### config.mk
export PLATFORM = asap7
export DESIGN_NAME = mem_lsu
export DESIGN_NICKNAME = d
export VERILOG_FILES = /design/src/rtl/mem_lsu.sv
export SDC_FILE = /design/constraint.sdc
export NUM_CORES = 1
export LEC_CHECK = 0
export BUFFER_PORTS_ARGS = -buffer_cell BUFx2_ASAP7_75t_R
export CAP_MARGIN = 5
export CORE_UTILIZATION = 53
export CORNER = TC
export CTS_BUF_LIST = BUFx4_ASAP7_75t_R
export DETAILED_ROUTE_END_ITERATION = 8
export GPL_ROUTABILITY_DRIVEN = 0
export PLACE_DENSITY = 0.76
export SLEW_MARGIN = 20
export SYNTH_ARGS = -nofsm -noshare
export SYNTH_HDL_FRONTEND = slang
export SYNTH_SLANG_ARGS = --single-unit
export TNS_END_PERCENT = 5
### constraint.sdc
# times in ps, capacitances in fF
create_clock -name clk -period 310 [get_ports clk]
set_input_delay 31 -clock clk [delete_from_list [all_inputs] [get_ports clk]]
set_output_delay 31 -clock clk [all_outputs]
set_load 2 [all_outputs]
### src/rtl/mem_lsu.sv
`default_nettype none
// +--------------------------------------------------------------------------+
// | Module   : mem_lsu                                                       |
// | Purpose  : Load/store adapter between the core data port and a word-only |
// |            bram. Loads become a word read plus lane extract and sign or  |
// |            zero extension. Sub-word stores become read-modify-write      |
// |            because the bram has no byte enables. One transaction at a    |
// |            time.                                                         |
// | Config   : MISALIGN_TRAP_EN - when defined, misaligned half/word         |
// |            requests complete at once with rsp_err=1 and no memory        |
// |            access. When undefined, they are aligned down and proceed.    |
// | Ports    : clk, rst_n (async, active low)                                |
// |            req_valid/req_ready handshake; req_we, req_size,              |
// |            req_unsigned, req_addr, req_wdata request fields              |
// |            rsp_valid (1-cycle pulse), rsp_rdata, rsp_err                 |
// |            mem_rd_en, mem_addr, mem_rd_data, mem_rd_valid, mem_wr_en,    |
// |            mem_wr_data towards the bram                                  |
// | Revision : 1.0 - initial release                                         |
// +--------------------------------------------------------------------------+
module mem_lsu #(
    parameter int ADDR_W = 13
) (
    input  logic              clk,
    input  logic              rst_n,
    input  logic              req_valid,
    output logic              req_ready,
    input  logic              req_we,
    input  logic [1:0]        req_size,
    input  logic              req_unsigned,
    input  logic [ADDR_W-1:0] req_addr,
    input  logic [31:0]       req_wdata,
    output logic              rsp_valid,
    output logic [31:0]       rsp_rdata,
    output logic              rsp_err,
    output logic              mem_rd_en,
    output logic [ADDR_W-1:0] mem_addr,
    input  logic [31:0]       mem_rd_data,
    input  logic              mem_rd_valid,
    output logic              mem_wr_en,
    output logic [31:0]       mem_wr_data
);

    localparam logic [1:0] SIZE_BYTE = 2'b00;
    localparam logic [1:0] SIZE_HALF = 2'b01;

    typedef enum logic [1:0] {
        ST_IDLE = 2'd0,
        ST_RD   = 2'd1,
        ST_WAIT = 2'd2,
        ST_WR   = 2'd3
    } state_t;

    state_t            state_q,     state_d;
    logic [ADDR_W-1:0] addr_q,      addr_d;
    logic [1:0]        size_q,      size_d;
    logic              we_q,        we_d;
    logic              uns_q,       uns_d;
    logic [31:0]       wdata_q,     wdata_d;
    logic [31:0]       wr_data_q,   wr_data_d;
    logic              rsp_valid_q, rsp_valid_d;
    logic [31:0]       rsp_rdata_q, rsp_rdata_d;

    // ------------------------------------------------------------------
    // Request decode
    // ------------------------------------------------------------------
    logic              req_is_byte;
    logic              req_is_half;
    logic              req_is_word;
    logic [ADDR_W-1:0] req_addr_fixed;
    logic              trap;

    assign req_is_byte = (req_size == SIZE_BYTE);
    assign req_is_half = (req_size == SIZE_HALF);
    assign req_is_word = req_size[1];

    // Offending low bits are dropped so that everything downstream can
    // assume a naturally aligned lane. When trapping is enabled the
    // misaligned requests never leave IDLE, so this is harmless there.
    always_comb begin
        req_addr_fixed = req_addr;
        if (req_is_half) begin
            req_addr_fixed = {req_addr[ADDR_W-1:1], 1'b0};
        end else if (req_is_word) begin
            req_addr_fixed = {req_addr[ADDR_W-1:2], 2'b00};
        end
    end

`ifdef MISALIGN_TRAP_EN
    logic misaligned;
    logic rsp_err_q;

    assign misaligned = (req_is_half && req_addr[0]) ||
                        (req_is_word && (req_addr[1:0] != 2'b00));
    assign trap       = misaligned;

    // Error pulse accompanies the immediate trap response only.
    always_ff @(posedge clk or negedge rst_n) begin
        if (!rst_n) begin
            rsp_err_q <= 1'b0;
        end else begin
            rsp_err_q <= (state_q == ST_IDLE) && req_valid && misaligned;
        end
    end

    assign rsp_err = rsp_err_q;
`else
    assign trap    = 1'b0;
    assign rsp_err = 1'b0;
`endif

    // ------------------------------------------------------------------
    // Lane extract and merge on the word coming back from the bram.
    // Addresses are aligned to their access size by the time they are
    // latched, so a byte-granular shift serves byte, half and word alike.
    // ------------------------------------------------------------------
    logic [4:0]  lane_shift;
    logic [31:0] rd_shifted;
    logic [31:0] load_result;
    logic [31:0] lane_mask;
    logic [31:0] merged;

    assign lane_shift = {addr_q[1:0], 3'b000};
    assign rd_shifted = mem_rd_data >> lane_shift;

    always_comb begin
        load_result = rd_shifted;
        lane_mask   = 32'hFFFF_FFFF;
        if (size_q == SIZE_BYTE) begin
            load_result = uns_q ? {24'h000000, rd_shifted[7:0]}
                                : {{24{rd_shifted[7]}}, rd_shifted[7:0]};
            lane_mask   = 32'h0000_00FF << lane_shift;
        end else if (size_q == SIZE_HALF) begin
            load_result = uns_q ? {16'h0000, rd_shifted[15:0]}
                                : {{16{rd_shifted[15]}}, rd_shifted[15:0]};
            lane_mask   = 32'h0000_FFFF << lane_shift;
        end
    end

    assign merged = (mem_rd_data & ~lane_mask) | ((wdata_q << lane_shift) & lane_mask);

    // ------------------------------------------------------------------
    // FSM state register
    // ------------------------------------------------------------------
    always_ff @(posedge clk or negedge rst_n) begin
        if (!rst_n) begin
            state_q <= ST_IDLE;
        end else begin
            state_q <= state_d;
        end
    end

    // ------------------------------------------------------------------
    // FSM next state and datapath next values
    // ------------------------------------------------------------------
    always_comb begin
        state_d     = state_q;
        addr_d      = addr_q;
        size_d      = size_q;
        we_d        = we_q;
        uns_d       = uns_q;
        wdata_d     = wdata_q;
        wr_data_d   = wr_data_q;
        rsp_valid_d = 1'b0;
        rsp_rdata_d = rsp_rdata_q;

        unique case (state_q)
            ST_IDLE: begin
                if (req_valid) begin
                    addr_d  = req_addr_fixed;
                    size_d  = req_size;
                    we_d    = req_we;
                    uns_d   = req_unsigned;
                    wdata_d = req_wdata;
                    if (trap) begin
                        // Complete on the next edge without touching memory.
                        rsp_valid_d = 1'b1;
                        rsp_rdata_d = 32'h0;
                    end else if (req_we && req_is_word) begin
                        wr_data_d = req_wdata;
                        state_d   = ST_WR;
                    end else begin
                        // Loads and sub-word stores both start with a read.
                        state_d = ST_RD;
                    end
                end
            end

            ST_RD: begin
                state_d = ST_WAIT;
            end

            ST_WAIT: begin
                if (mem_rd_valid) begin
                    if (we_q) begin
                        wr_data_d = merged;
                        state_d   = ST_WR;
                    end else begin
                        rsp_valid_d = 1'b1;
                        rsp_rdata_d = load_result;
                        state_d     = ST_IDLE;
                    end
                end
            end

            ST_WR: begin
                rsp_valid_d = 1'b1;
                rsp_rdata_d = 32'h0;
                state_d     = ST_IDLE;
            end

            default: begin
                state_d = ST_IDLE;
            end
        endcase
    end

    // ------------------------------------------------------------------
    // Datapath registers
    // ------------------------------------------------------------------
    always_ff @(posedge clk or negedge rst_n) begin
        if (!rst_n) begin
            addr_q      <= '0;
            size_q      <= 2'b00;
            we_q        <= 1'b0;
            uns_q       <= 1'b0;
            wdata_q     <= 32'h0;
            wr_data_q   <= 32'h0;
            rsp_valid_q <= 1'b0;
            rsp_rdata_q <= 32'h0;
        end else begin
            addr_q      <= addr_d;
            size_q      <= size_d;
            we_q        <= we_d;
            uns_q       <= uns_d;
            wdata_q     <= wdata_d;
            wr_data_q   <= wr_data_d;
            rsp_valid_q <= rsp_valid_d;
            rsp_rdata_q <= rsp_rdata_d;
        end
    end

    // ------------------------------------------------------------------
    // Outputs
    // ------------------------------------------------------------------
    assign req_ready   = (state_q == ST_IDLE);
    assign mem_rd_en   = (state_q == ST_RD);
    assign mem_wr_en   = (state_q == ST_WR);
    // Latched address only changes in IDLE, so it is stable RD..WR.
    assign mem_addr    = {addr_q[ADDR_W-1:2], 2'b00};
    assign mem_wr_data = wr_data_q;
    assign rsp_valid   = rsp_valid_q;
    assign rsp_rdata   = rsp_rdata_q;

endmodule
`default_nettype wire

After elaboration in Yosys (flattened, before gate mapping) --
Index checks and enable logic that the tools add are counted.
Cells by class: equal/unequal tests 10, divide/modulo/power cells 0, shift-type cells 4, muxes and demuxes 24, order comparisons 0, bitwise operators 4, $mul 0, reductions and logical operators 9, add/sub/neg operators 0
Operators by type and width (count):
- 2-to-1 mux 32 bit | 12
- one-hot mux 32 bit (2 select lines) | 2
- bitwise AND 32 bit | 2
- NOT 32 bit | 1
- OR 32 bit | 1
- << shifter 16 x 5 -> 32 bit, first input constant | 1
- << shifter 32 x 5 -> 32 bit | 1
- << shifter 8 x 5 -> 32 bit, first input constant | 1
- >> shifter 32 x 5 -> 32 bit | 1
- 2-to-1 mux 2 bit | 6
- inequality test 2 bit, second input constant | 4
- one-hot mux 2 bit (4 select lines) | 1
- == test 2 x 1 -> 1 bit, second input constant | 3
- AND reduction 5 bit | 1
- == test 2 bit, second input constant | 2
- zero test 2 bit | 2
- AND reduction 2 bit | 2
- nonzero test 2 bit | 2
- AND reduction 3 bit | 1
- 2-to-1 mux 1 bit | 2
- inequality test 2 x 1 -> 1 bit, second input constant | 1
- one-hot mux 1 bit (2 select lines) | 1
- logical AND 1 bit | 1
Storage, ports and cells: register bits after elaboration 116, word-level logic and storage cells 60, ROM bits 0, memories kept 0, bits in writable memories 0, bits in latches 0, output and inout port bits 82

Depth between registers and ports, before layout --
Gate-level depths: netlist of the first run.
word-level depth 9, mapped depth 8, gate-level depth less buffers 5

Least setup slack after synthesis of the first run --
No wires, ideal clock.
path kind register to register, from register addr_q[1], to register rsp_rdata_q[31], in the netlist rsp_rdata[31], path slack 45.8 ps, required time 281.7 ps, stages on the path, launching flop included 8, period minus slack after synthesis 264.2 ps, setup time 28.3 ps, arrival time 236.0 ps, buffers on the path 2, cells stage by stage DFFASRHQNx1 BUFx12f NAND2x2 BUFx6f AOI21x1 NAND2x1 OA211x2 OAI22x1
On the way: cells in the longest elaborated chain, start to end 7, elaborated cells on any way between the ends 8, classes of those cells 1 x shift; 7 x mux
RTL lines:
- from (decl) | RTL line 54 | logic [ADDR_W-1:0] addr_q, addr_d;
- from (signal assigned) | RTL line 231 | addr_q <= addr_d;
- >> shifter 32 x 5 -> 32 bit * | RTL line 123 | assign rd_shifted = mem_rd_data >> lane_shift;
- 2-to-1 mux 32 bit | RTL line 133 | load_result = uns_q ? {16'h0000, rd_shifted[15:0]}
- 2-to-1 mux 32 bit | RTL line 132 | end else if (size_q == SIZE_HALF) begin
- 2-to-1 mux 32 bit * | RTL line 128 | if (size_q == SIZE_BYTE) begin
- 2-to-1 mux 32 bit * | RTL line 194 | if (we_q) begin
- 2-to-1 mux 32 bit * | RTL line 193 | if (mem_rd_valid) begin
- one-hot mux 32 bit (2 select lines) * | RTL line 166 | unique case (state_q)
- to (signal assigned) | RTL line 238 | rsp_rdata_q <= rsp_rdata_d;
- to (decl) | RTL line 61 | logic [31:0] rsp_rdata_q, rsp_rdata_d;
Mark *: on every way between the ends. The rest lies on a longest branch, timed or not. The select of a mux whose other input is x is not followed. A chain may end at the register's enable or synchronous reset.

Worst setup path in the final report of the first run --
from register addr_q[0], to register rsp_rdata_q[10], in the netlist rsp_rdata[10]
Same word-level chain as after synthesis.

==> impl_metrics.py, run 1 <==
metrics = {
    "run_status": {
        "status": "completed",
    },
    "worst_hold_path": {
        "hold_depth": 4,
        "hold_class": "in -> reg",
        "whs_endpoint": "addr_q[9]$_DFFE_PN0P_",
        "min_from": "req_addr[9]",
    },
    "cts": {
        "clk_pin_slew_ps": 22,
        "cts_resized": 0,
        "cts_tree": "built",
        "cts.sinks": 116,
        "htreeDepth": 4,
        "cts-root-buf": "BUFx4",
        "clock_latency_ps": 74,
        "clock_path_buffers": 2,
        "cts_buffers": 17,
    },
    "sta": {
        "maxSlewViolCount": 0,
        "rsz0062_at_grt": "false",
        "final.setup.tns_ps": 0,
        "hold_viol_final": 0,
        "relSlewSlack_pct": 59.5,
        "clock.fmax_mhz": 3310,
        "clock-skew-final_ps": 4.67,
        "period_share_pct": 97.4,
        "setup_violations": 0,
        "finalCriticalPeriod_ps": 302,
        "tightest_slew_ps": 130,
    },
    "detailed_routing": {
        "viasPerCell": 7.09,
        "firstDrtPassIters": 4,
        "drc_errors": 0,
        "first_iter_violations": 293,
        "via_count": 8577,
        "antenna_left": 0,
        "drt-total-wl_um": 2630,
        "wl_per_cell_um": 2.17,
    },
    "synth": {
        "synth_area_sq_um": 103,
        "synthCells": 765,
        "synth.top_cell.area_share_pct": 42.5,
        "synth-seq-area-share_pct": 42.5,
        "synth_flop_cell": "DFFASRHQNx1",
        "netlist_top_cells_area": "DFFASRHQNx1 (43%), AO21x1 (9.8%), OA211x2 (7.3%)",
        "yosys_warnings": 1,
        "yosys.area.top_type": "DFFASRHQNx1",
        "ys_types": 42,
        "synth_common_cells": "AO21x1 (116), DFFASRHQNx1 (116), INVx1 (98)",
        "synth_async_sr_flop_share_pct": 100,
        "postSynthAreaPerCell_sq_um": 0.135,
        "ys_ff_latch": 116,
    },
    "power_and_ir_drop": {
        "powerDensity_nw_per_um2": 22500,
        "p_total_mw": 2.88,
        "vdd_drop_max_mv": 6.54,
        "power_leakage_nw": 88.4,
    },
    "final_layout": {
        "drive_gt1_share_pct": 44.2,
        "multiInputGateArea_sq_um": 48.2,
        "fill_cells": 1141,
        "synthToLayoutAreaGrowth_pct": 23.8,
        "n_antenna_cell": 0,
        "nets": 1180,
        "seq_area_sq_um": 44.0,
    },
    "job": {
        "drv_cap": 0,
    },
    "critical_path": {
        "ff2ff_path_depth": 5,
        "cp_max_fo": 17,
        "rr_startpoint": "addr_q[0]$_DFFE_PN0P_",
        "critPathRequiredTime_ps": 365,
        "r2r_slack_ps": 8,
        "cp-end-kind": "register",
        "arrival_ps": 357,
        "cp-start-kind": "register",
        "crit_type": "reg -> reg",
        "r2r_end": "rsp_rdata[10]$_DFFE_PN0P_",
    },
    "floorplanning": {
        "die_height_um": 16.0,
        "ioPinCount": 167,
        "initial_core_util_pct": 53.9,
        "rows": 51,
        "die_area_sq_um": 255,
        "core_area_sq_um": 192,
        "chipWidth_um": 16.0,
    },
    "grt": {
        "top_usage_layer": "M2",
        "use_m4_pct": 3.34,
        "grtUsageTotal_pct": 12.4,
        "grt_pass1_vias": 7663,
        "m3_usage_pct": 24.0,
        "m2_usage_pct": 29.3,
        "grt_pass1_wl_um": 4060,
        "grt_max_degree": 54,
        "grt-ovfl-total": 0,
    },
    "place": {
        "port_buffers": 163,
        "dp_hpwl_um": 1920,
    },
}
==> per-stage QoR <==
stage | hold slack (ps) | setup WS [ps] | cell area [sq um] | cells | utilization, %
global placement | 42.9 | 26.9 | 120 | 1102 | 62.4
detailed placement | 42.6 | 19.6 | 120 | 1102 | 62.4
finish | 7.97 | 8.00 | 128 | 1210 | 66.7
global route | 2.79 | 1.89 | 128 | 1210 | 66.7
CTS | 1.08 | 12.6 | 128 | 1208 | 66.6
floorplan | 9.84 | 45.8 | 109 | 882 | -
==> state kept, by name, summed over array words and instances (netlist names) <==
signal / cells
rsp_valid: 1
uns_q: 1
rsp_rdata: 32
addr_q: 13
wdata_q: 32
state_q: 2
mem_wr_data: 32
size_q: 2
we_q: 1
==> worst max path at each step <==
| stage | from | end | slack, ps | cells after the start |
|---|---|---|---|---|
| final | addr_q[0]$_DFFE_PN0P_ | rsp_rdata[10]$_DFFE_PN0P_ | 8 | 5 |
| after global routing | addr_q[0]$_DFFE_PN0P_ | rsp_rdata[13]$_DFFE_PN0P_ | 2 | 5 |
| after CTS | addr_q[0]$_DFFE_PN0P_ | rsp_rdata[10]$_DFFE_PN0P_ | 13 | 5 |
| after detailed placement | addr_q[0]$_DFFE_PN0P_ | rsp_rdata[10]$_DFFE_PN0P_ | 20 | 5 |
| after global placement | addr_q[0]$_DFFE_PN0P_ | rsp_rdata[12]$_DFFE_PN0P_ | 27 | 5 |
| after floorplan | addr_q[1]$_DFFE_PN0P_ | rsp_rdata[31]$_DFFE_PN0P_ | 46 | 7 |
==> critical path: stages (launching register included) <==
cell and delay [ps]:
DFFASRHQNx1 91, BUFx3 45, AO211x2 35, AND5x1 62, AO21x1 26, AO22x2 21
==> cells in the final DEF (no fill, tap or decap), types with 9 or more instances in the layout <==
cell | Yosys | routed
AO22x1 | 9 | 9
AND3x1 | 13 | 13
INVx1 | 98 | 98
NOR2x1 | 34 | 34
OA21x2 | 21 | 21
BUFx3 | 13 | 24
BUFx2 | 49 | 238
OA211x2 | 65 | 65
BUFx4 | 0 | 19
OR2x2 | 14 | 14
AND2x2 | 57 | 57
AO21x1 | 116 | 116
OR3x1 | 18 | 18
INVx2 | 1 | 10
AO221x1 | 15 | 15
TIEHIx1 | 1 | 116
DFFASRHQNx1 | 116 | 116
OAI22x1 | 17 | 17
NAND2x1 | 47 | 47
==> metal layers <==
| metal | vias to the layer above | wire [um] | share of wire (%) |
|---|---|---|---|
| M1 | 3144 | - | - |
| M2 | 4581 | 916 | 35 |
| M3 | 744 | 1250 | 48 |
| M4 | 108 | 344 | 13 |
| M5 | 0 | 120 | 4.6 |
| M6 | 0 | 0 | 0 |
| M7 | - | 0 | 0 |
==> what timing repair did <==
item                                    4_1_cts  5_1_grt
hold buffers                                 74        2
setup buffers                                 0        0
endpoints found under the setup margin        0        0
endpoints found under the hold margin        82        2
==> cells by family (layout without fill, tap and decap cells) <==
group / after synthesis / count (layout) / synth area share (%)
compound gates: 279 / 279 / 29.7
buf+inv: 175 / 401 / 10.7
other cells: 2 / 119 / 0.0846
flops: 116 / 116 / 42.5
simple gates: 193 / 193 / 16.9
==> report_power, final <==
part	switching, mW	leakage (nW)	total (mW)	internal, mW
registers	0.126	19.4	0.828	0.702
clock network	0.174	3.09	0.295	0.121
logic	0.909	65.9	1.76	0.851
==> layout make-up <==
cell class	instances	area share, %
multi-input cells	472	37.7
flip-flops and latches	116	34.4
repair buffers	267	15.8
tie cells	119	4.07
inverters	102	3.63
well taps	102	2.32
clock buffers	19	1.52
clock inverters	13	0.661
Note: power is estimated with default switching activity, not from simulation.
==> run 2: changes to the inputs <==
- RECOVER_POWER: default -> 25
==> run 2 against run 1 <==
  * Register-to-register slack hardly changed
  * First-iteration DRC count stayed put
  * Cell count stayed put
  * Global-route usage stayed put
  * Non-clock buffer count stayed put
  * Utilization is 0.053 points lower
  * Highest routed layer unchanged
  * Largest cell class unchanged
==> impl_metrics.py, run 2 (synthesis results as in run 1) <==
metrics = {
    "final_layout": {
        "layout_commonest_cell": "BUFx2",
        "drive_gt1_share_pct": 44.2,
        "stdcell_area_sq_um": 128,
        "synthToLayoutAreaGrowth_pct": 23.7,
        "instances_no_fill": 1210,
        "final_core_util_pct": 66.7,
        "seq_area_sq_um": 44.0,
        "nets": 1180,
        "multiInputGateArea_sq_um": 48.2,
        "fill_cells": 1139,
        "layout_common_cells": "BUFx2 (241), AO21x1 (116), DFFASRHQNx1 (116), TIEHIx1 (116), INVx1 (98)",
        "n_antenna_cell": 0,
    },
    "sta": {
        "finalCriticalPeriod_ps": 302,
        "clock-skew-final_ps": 4.67,
        "maxSlewViolCount": 0,
        "hold_viol_final": 0,
        "hold_ws_ps": 7.97,
        "setup_violations": 0,
        "final.setup.tns_ps": 0,
        "relSlewSlack_pct": 22.8,
        "period_share_pct": 97.4,
        "rsz0062_at_grt": "false",
        "tightest_slew_ps": 247,
        "clock.fmax_mhz": 3310,
    },
    "grt": {
        "grt_pass1_vias": 7663,
        "grtUsageTotal_pct": 12.4,
        "grt_max_degree": 54,
        "grt-ovfl-total": 0,
        "grt_pass1_wl_um": 4060,
    },
    "critical_path": {
        "cp_max_fo": 17,
        "cp-end-kind": "register",
        "slowest_delay_ps": 91,
        "critPathRequiredTime_ps": 365,
        "arrival_ps": 357,
        "cp-start-kind": "register",
        "path_cells": "BUFx3 > AO211x2 > AND5x1 > AO21x1 > AO22x2",
        "crit_slowest_cell": "DFFASRHQNx1",
        "ff2ff_path_depth": 5,
        "crit_type": "reg -> reg",
    },
    "cts": {
        "cts_buffers": 17,
        "clk_pin_slew_ps": 22,
        "cts_tree": "built",
        "cts.sinks": 116,
        "cts-root-buf": "BUFx4",
        "cts_resized": 0,
        "clock_latency_ps": 74,
        "htreeDepth": 4,
        "clock_path_buffers": 2,
    },
    "power_and_ir_drop": {
        "vdd_drop_max_mv": 6.54,
        "powerDensity_nw_per_um2": 22500,
        "power_leakage_nw": 88.2,
    },
    "place": {
        "dp_hpwl_um": 1920,
        "dp_cells": 1102,
        "placed_area_sq_um": 120,
        "port_buffers": 163,
    },
    "job": {
        "drv_cap": 0,
    },
    "floorplanning": {
        "ioPinCount": 167,
        "core_area_sq_um": 192,
        "rows": 51,
        "initial_core_util_pct": 53.9,
        "chipWidth_um": 16.0,
        "die_area_sq_um": 255,
        "die_height_um": 16.0,
    },
    "run_status": {
        "status": "completed",
    },
    "detailed_routing": {
        "wl_per_cell_um": 2.18,
        "viasPerCell": 7.09,
        "drt-total-wl_um": 2630,
        "first_iter_violations": 293,
        "firstDrtPassIters": 4,
        "antenna_left": 0,
        "drc_errors": 0,
        "via_count": 8579,
    },
    "worst_hold_path": {
        "hold_depth": 4,
        "hold_class": "in -> reg",
    },
}
run 2: cell count changes in the layout (fill, tap and decap cells not counted):
cell,previous run,this run
BUFx6f,5,4
BUFx3,24,22
BUFx2,238,241
run 2: critical path: cells and delay by family (launching register included):
kind | cells | cell delay (ps)
buf+inv | 1 | 45
simple gates | 1 | 62
flops | 1 | 91
compound gates | 3 | 82
run 2: layout make-up:
class	instances	area share [%]
Tap cell	102	2.33
Multi-Input combinational cell	472	37.7
Sequential cell	116	34.4
Timing Repair Buffer	267	15.7
Clock inverter	13	0.661
Clock buffer	19	1.52
Tie cell	119	4.07
Inverter	102	3.64
run 2: repair_timing:
action	4_1_cts	5_1_grt
endpoints found under the setup margin	0	0
setup buffers	0	0
endpoints found under the hold margin	82	2
hold buffers	74	2
run 2: final timing paths:
path / endpoint / slack (ps) / startpoint
min in group asynchronous: wdata_q[22]$_DFFE_PN0P_ / 24 / rst_n
min: addr_q[9]$_DFFE_PN0P_ / 8 / req_addr[9]
max reg2reg: rsp_rdata[10]$_DFFE_PN0P_ / 8 / addr_q[0]$_DFFE_PN0P_
max in group asynchronous: rsp_rdata[8]$_DFFE_PN0P_ / 192 / rst_n
max: rsp_rdata[10]$_DFFE_PN0P_ / 8 / addr_q[0]$_DFFE_PN0P_
min reg2reg: rsp_rdata[23]$_DFFE_PN0P_ / 56 / rsp_rdata[23]$_DFFE_PN0P_
run 2: through the flow:
stage / setup WS, ps / total power, mW
2_1_floorplan: 45.8 / 2.31
3_3_place_gp: 26.9 / 2.55
3_5_place_dp: 19.6 / 2.57
4_1_cts: 12.6 / 2.88
5_1_grt: 1.89 / 2.99
6_report: 8.00 / 2.88
run 2: report_power, final:
part	leakage, nW	switching (mW)	internal, mW	total, mW
clock network	3.09	0.174	0.121	0.295
logic	65.7	0.909	0.851	1.76
registers	19.4	0.126	0.702	0.828
run 2: per-layer routing:
| layer | global-route usage [%] | wire [um] |
|---|---|---|
| M5 | 4.44 | 120 |
| M6 | 0 | 0 |
| M3 | 24.0 | 1250 |
| M4 | 3.34 | 344 |
| M2 | 29.3 | 916 |
| M7 | 0 | 0 |
==> run 3: changes to the inputs <==
- CORE_UTILIZATION: 53 -> 57
- PLACE_DENSITY: 0.76 -> 0.81
- SLEW_MARGIN: 20 -> default
==> run 3 against run 2 <==
  * Critical path depth grew 2
  * Routed wire length shrank 0.19%
  * Cell count shrank 0.33%
  * Die area shrank 6.2%
  * Power shrank 0.24%
  * Setup slack gained 7.4 ps
  * Count of clock-buffer cells in the layout is the same
  * Global-route usage grew 0.83 points
  * Via count is essentially flat
  * Register-to-register slack gained 7 ps
  * Utilization grew 5.5 points
  * Critical path type unchanged
  * Critical endpoint is now mem_wr_data[21]$_DFFE_PN0P_
  * Largest power group unchanged
==> impl_metrics.py, run 3 (synthesis results as in run 1) <==
metrics = {
    "critical_path": {
        "path_buf_inv": 2,
        "rr_startpoint": "state_q[1]$_DFFE_PN0P_",
        "critPathRequiredTime_ps": 365,
        "crit_family": "compound AO/OA/AOI/OAI gates",
        "path_cells": "BUFx3 > NOR2x1 > AO22x1 > NAND3x1 > BUFx6f > AO21x1 > OA22x2",
        "ff2ff_path_depth": 7,
        "crit_path_start": "state_q[1]$_DFFE_PN0P_",
        "cp-start-kind": "register",
        "crit_type": "reg -> reg",
        "slowest_delay_ps": 57,
        "cp-end-kind": "register",
        "cp_max_fo": 35,
        "path_depth": 7,
        "arrival_ps": 349,
        "crit_slowest_cell": "DFFASRHQNx1",
        "r2r_end": "mem_wr_data[21]$_DFFE_PN0P_",
        "cp-endpoint": "mem_wr_data[21]$_DFFE_PN0P_",
        "r2r_slack_ps": 15,
    },
    "final_layout": {
        "stdcell_area_sq_um": 128,
        "drive_gt1_share_pct": 44.2,
        "instances_no_fill": 1206,
        "layout_commonest_cell": "BUFx2",
        "synthToLayoutAreaGrowth_pct": 23.7,
        "layout_common_cells": "BUFx2 (243), AO21x1 (116), DFFASRHQNx1 (116), TIEHIx1 (116), INVx1 (98)",
        "nets": 1184,
        "n_antenna_cell": 0,
    },
    "detailed_routing": {
        "firstDrtPassIters": 4,
        "m4_length_um": 362,
        "via_count": 8586,
        "wl_m3_um": 1320,
        "wl_m2_um": 846,
        "first_iter_violations": 205,
        "viasPerCell": 7.12,
        "drc_errors": 0,
        "antenna_left": 0,
        "wl_per_cell_um": 2.18,
        "drt-total-wl_um": 2630,
    },
    "cts": {
        "htreeDepth": 4,
        "cts_tree": "built",
        "clk_pin_slew_ps": 22,
        "clock_latency_ps": 74,
        "cts.sinks": 116,
        "cts-root-buf": "BUFx4",
        "clock_path_buffers": 2,
        "cts_buffers": 17,
    },
    "sta": {
        "setup_slack_ps": 15.4,
        "relSlewSlack_pct": 35.7,
        "period_share_pct": 95.0,
        "setup_violations": 0,
        "final.setup.tns_ps": 0,
        "hold_ws_ps": 6.10,
        "hold_viol_final": 0,
        "clock.fmax_mhz": 3390,
        "maxSlewViolCount": 0,
        "finalCriticalPeriod_ps": 295,
        "tightest_slew_ps": 206,
        "rsz0062_at_grt": "false",
        "clock-skew-final_ps": 5.46,
    },
    "floorplanning": {
        "die_area_sq_um": 239,
        "core_area_sq_um": 177,
        "chipWidth_um": 15.5,
        "initial_core_util_pct": 58.4,
        "die_height_um": 15.5,
        "rows": 49,
        "ioPinCount": 167,
    },
    "place": {
        "dp_hpwl_um": 1910,
        "dp_cells": 1097,
        "port_buffers": 163,
        "place_ws_ps": -0.135,
        "placed_area_sq_um": 120,
    },
    "power_and_ir_drop": {
        "vdd_drop_max_mv": 6.26,
        "powerDensity_nw_per_um2": 22500,
        "power_leakage_nw": 88.4,
    },
    "job": {
        "drv_cap": 0,
    },
    "grt": {
        "grt_pass1_vias": 7633,
        "grt_max_degree": 52,
        "grt_pass1_wl_um": 4000,
        "grt-ovfl-total": 0,
        "grtUsageTotal_pct": 13.3,
    },
    "worst_hold_path": {
        "hold_class": "in -> reg",
    },
    "run_status": {
        "status": "completed",
    },
}
-- run 3: cell types whose count changed in the layout (fill, tap and decap cells not counted), sizes merged --
cell  change
INV       -4
BUF       +4
-- run 3: timing repair --
| item | in CTS | in global routing |
|---|---|---|
| gates resized for setup | 0 | 0 |
| hold buffers | 75 | 3 |
| endpoints found under the hold margin | 96 | 3 |
| endpoints found under the setup margin | 8 | 1 |
| setup buffers | 1 | 2 |
| pin swaps | 0 | 0 |
-- run 3: cell type report --
cell class              instances  area [sq um]
clock buffers                  19          1.94
clock inverters                 9         0.554
fillers                       954          49.3
inverters                     102          4.65
multi-input cells             472          48.2
flip-flops and latches        116          44.0
well taps                      98          2.86
tie cells                     119          5.21
repair buffers                271          20.5
-- run 3: per-layer routing --
metal  GRT usage, %  share of wire, %
M7                0                 0
M6                0                 0
M5             3.80               3.8
M4             3.93                14
M3             27.4                50
M2             29.6                32
-- run 3: stage by stage --
stage          power [mW]  util, %
2_1_floorplan        2.31        -
3_3_place_gp         2.55     67.5
3_5_place_dp         2.57     67.5
4_1_cts              2.86     72.0
5_1_grt              2.97     72.2
6_report             2.88     72.2
-- run 3: worst min-delay path by stage --
stage / endpoint / depth (start not counted) / slack [ps] / start
2_1_floorplan: addr_q[0]$_DFFE_PN0P_ / 0 / 10 / rst_n
3_3_place_gp: mem_wr_data[2]$_DFFE_PN0P_ / 1 / 56 / rst_n
3_5_place_dp: mem_wr_data[31]$_DFFE_PN0P_ / 1 / 55 / rst_n
4_1_cts: addr_q[0]$_DFFE_PN0P_ / 5 / 0.3 / req_addr[0]
5_1_grt: state_q[0]$_DFFE_PN0P_ / 3 / 2 / mem_rd_valid
6_report: state_q[0]$_DFFE_PN0P_ / 3 / 6 / mem_rd_valid
-- run 3: worst reg2reg max path, stage by stage (launching register included) --
cell and delay (ps):
DFFASRHQNx1 57, BUFx3 27, NOR2x1 13, AO22x1 36, NAND3x1 34, BUFx6f 35, AO21x1 52, OA22x2 22
-- run 3: report_power, final --
part / switching [mW] / total (mW) / internal (mW)
registers: 0.115 / 0.818 / 0.702
logic: 0.925 / 1.78 / 0.857
clock network: 0.159 / 0.276 / 0.117
total: 1.20 / 2.88 / 1.68
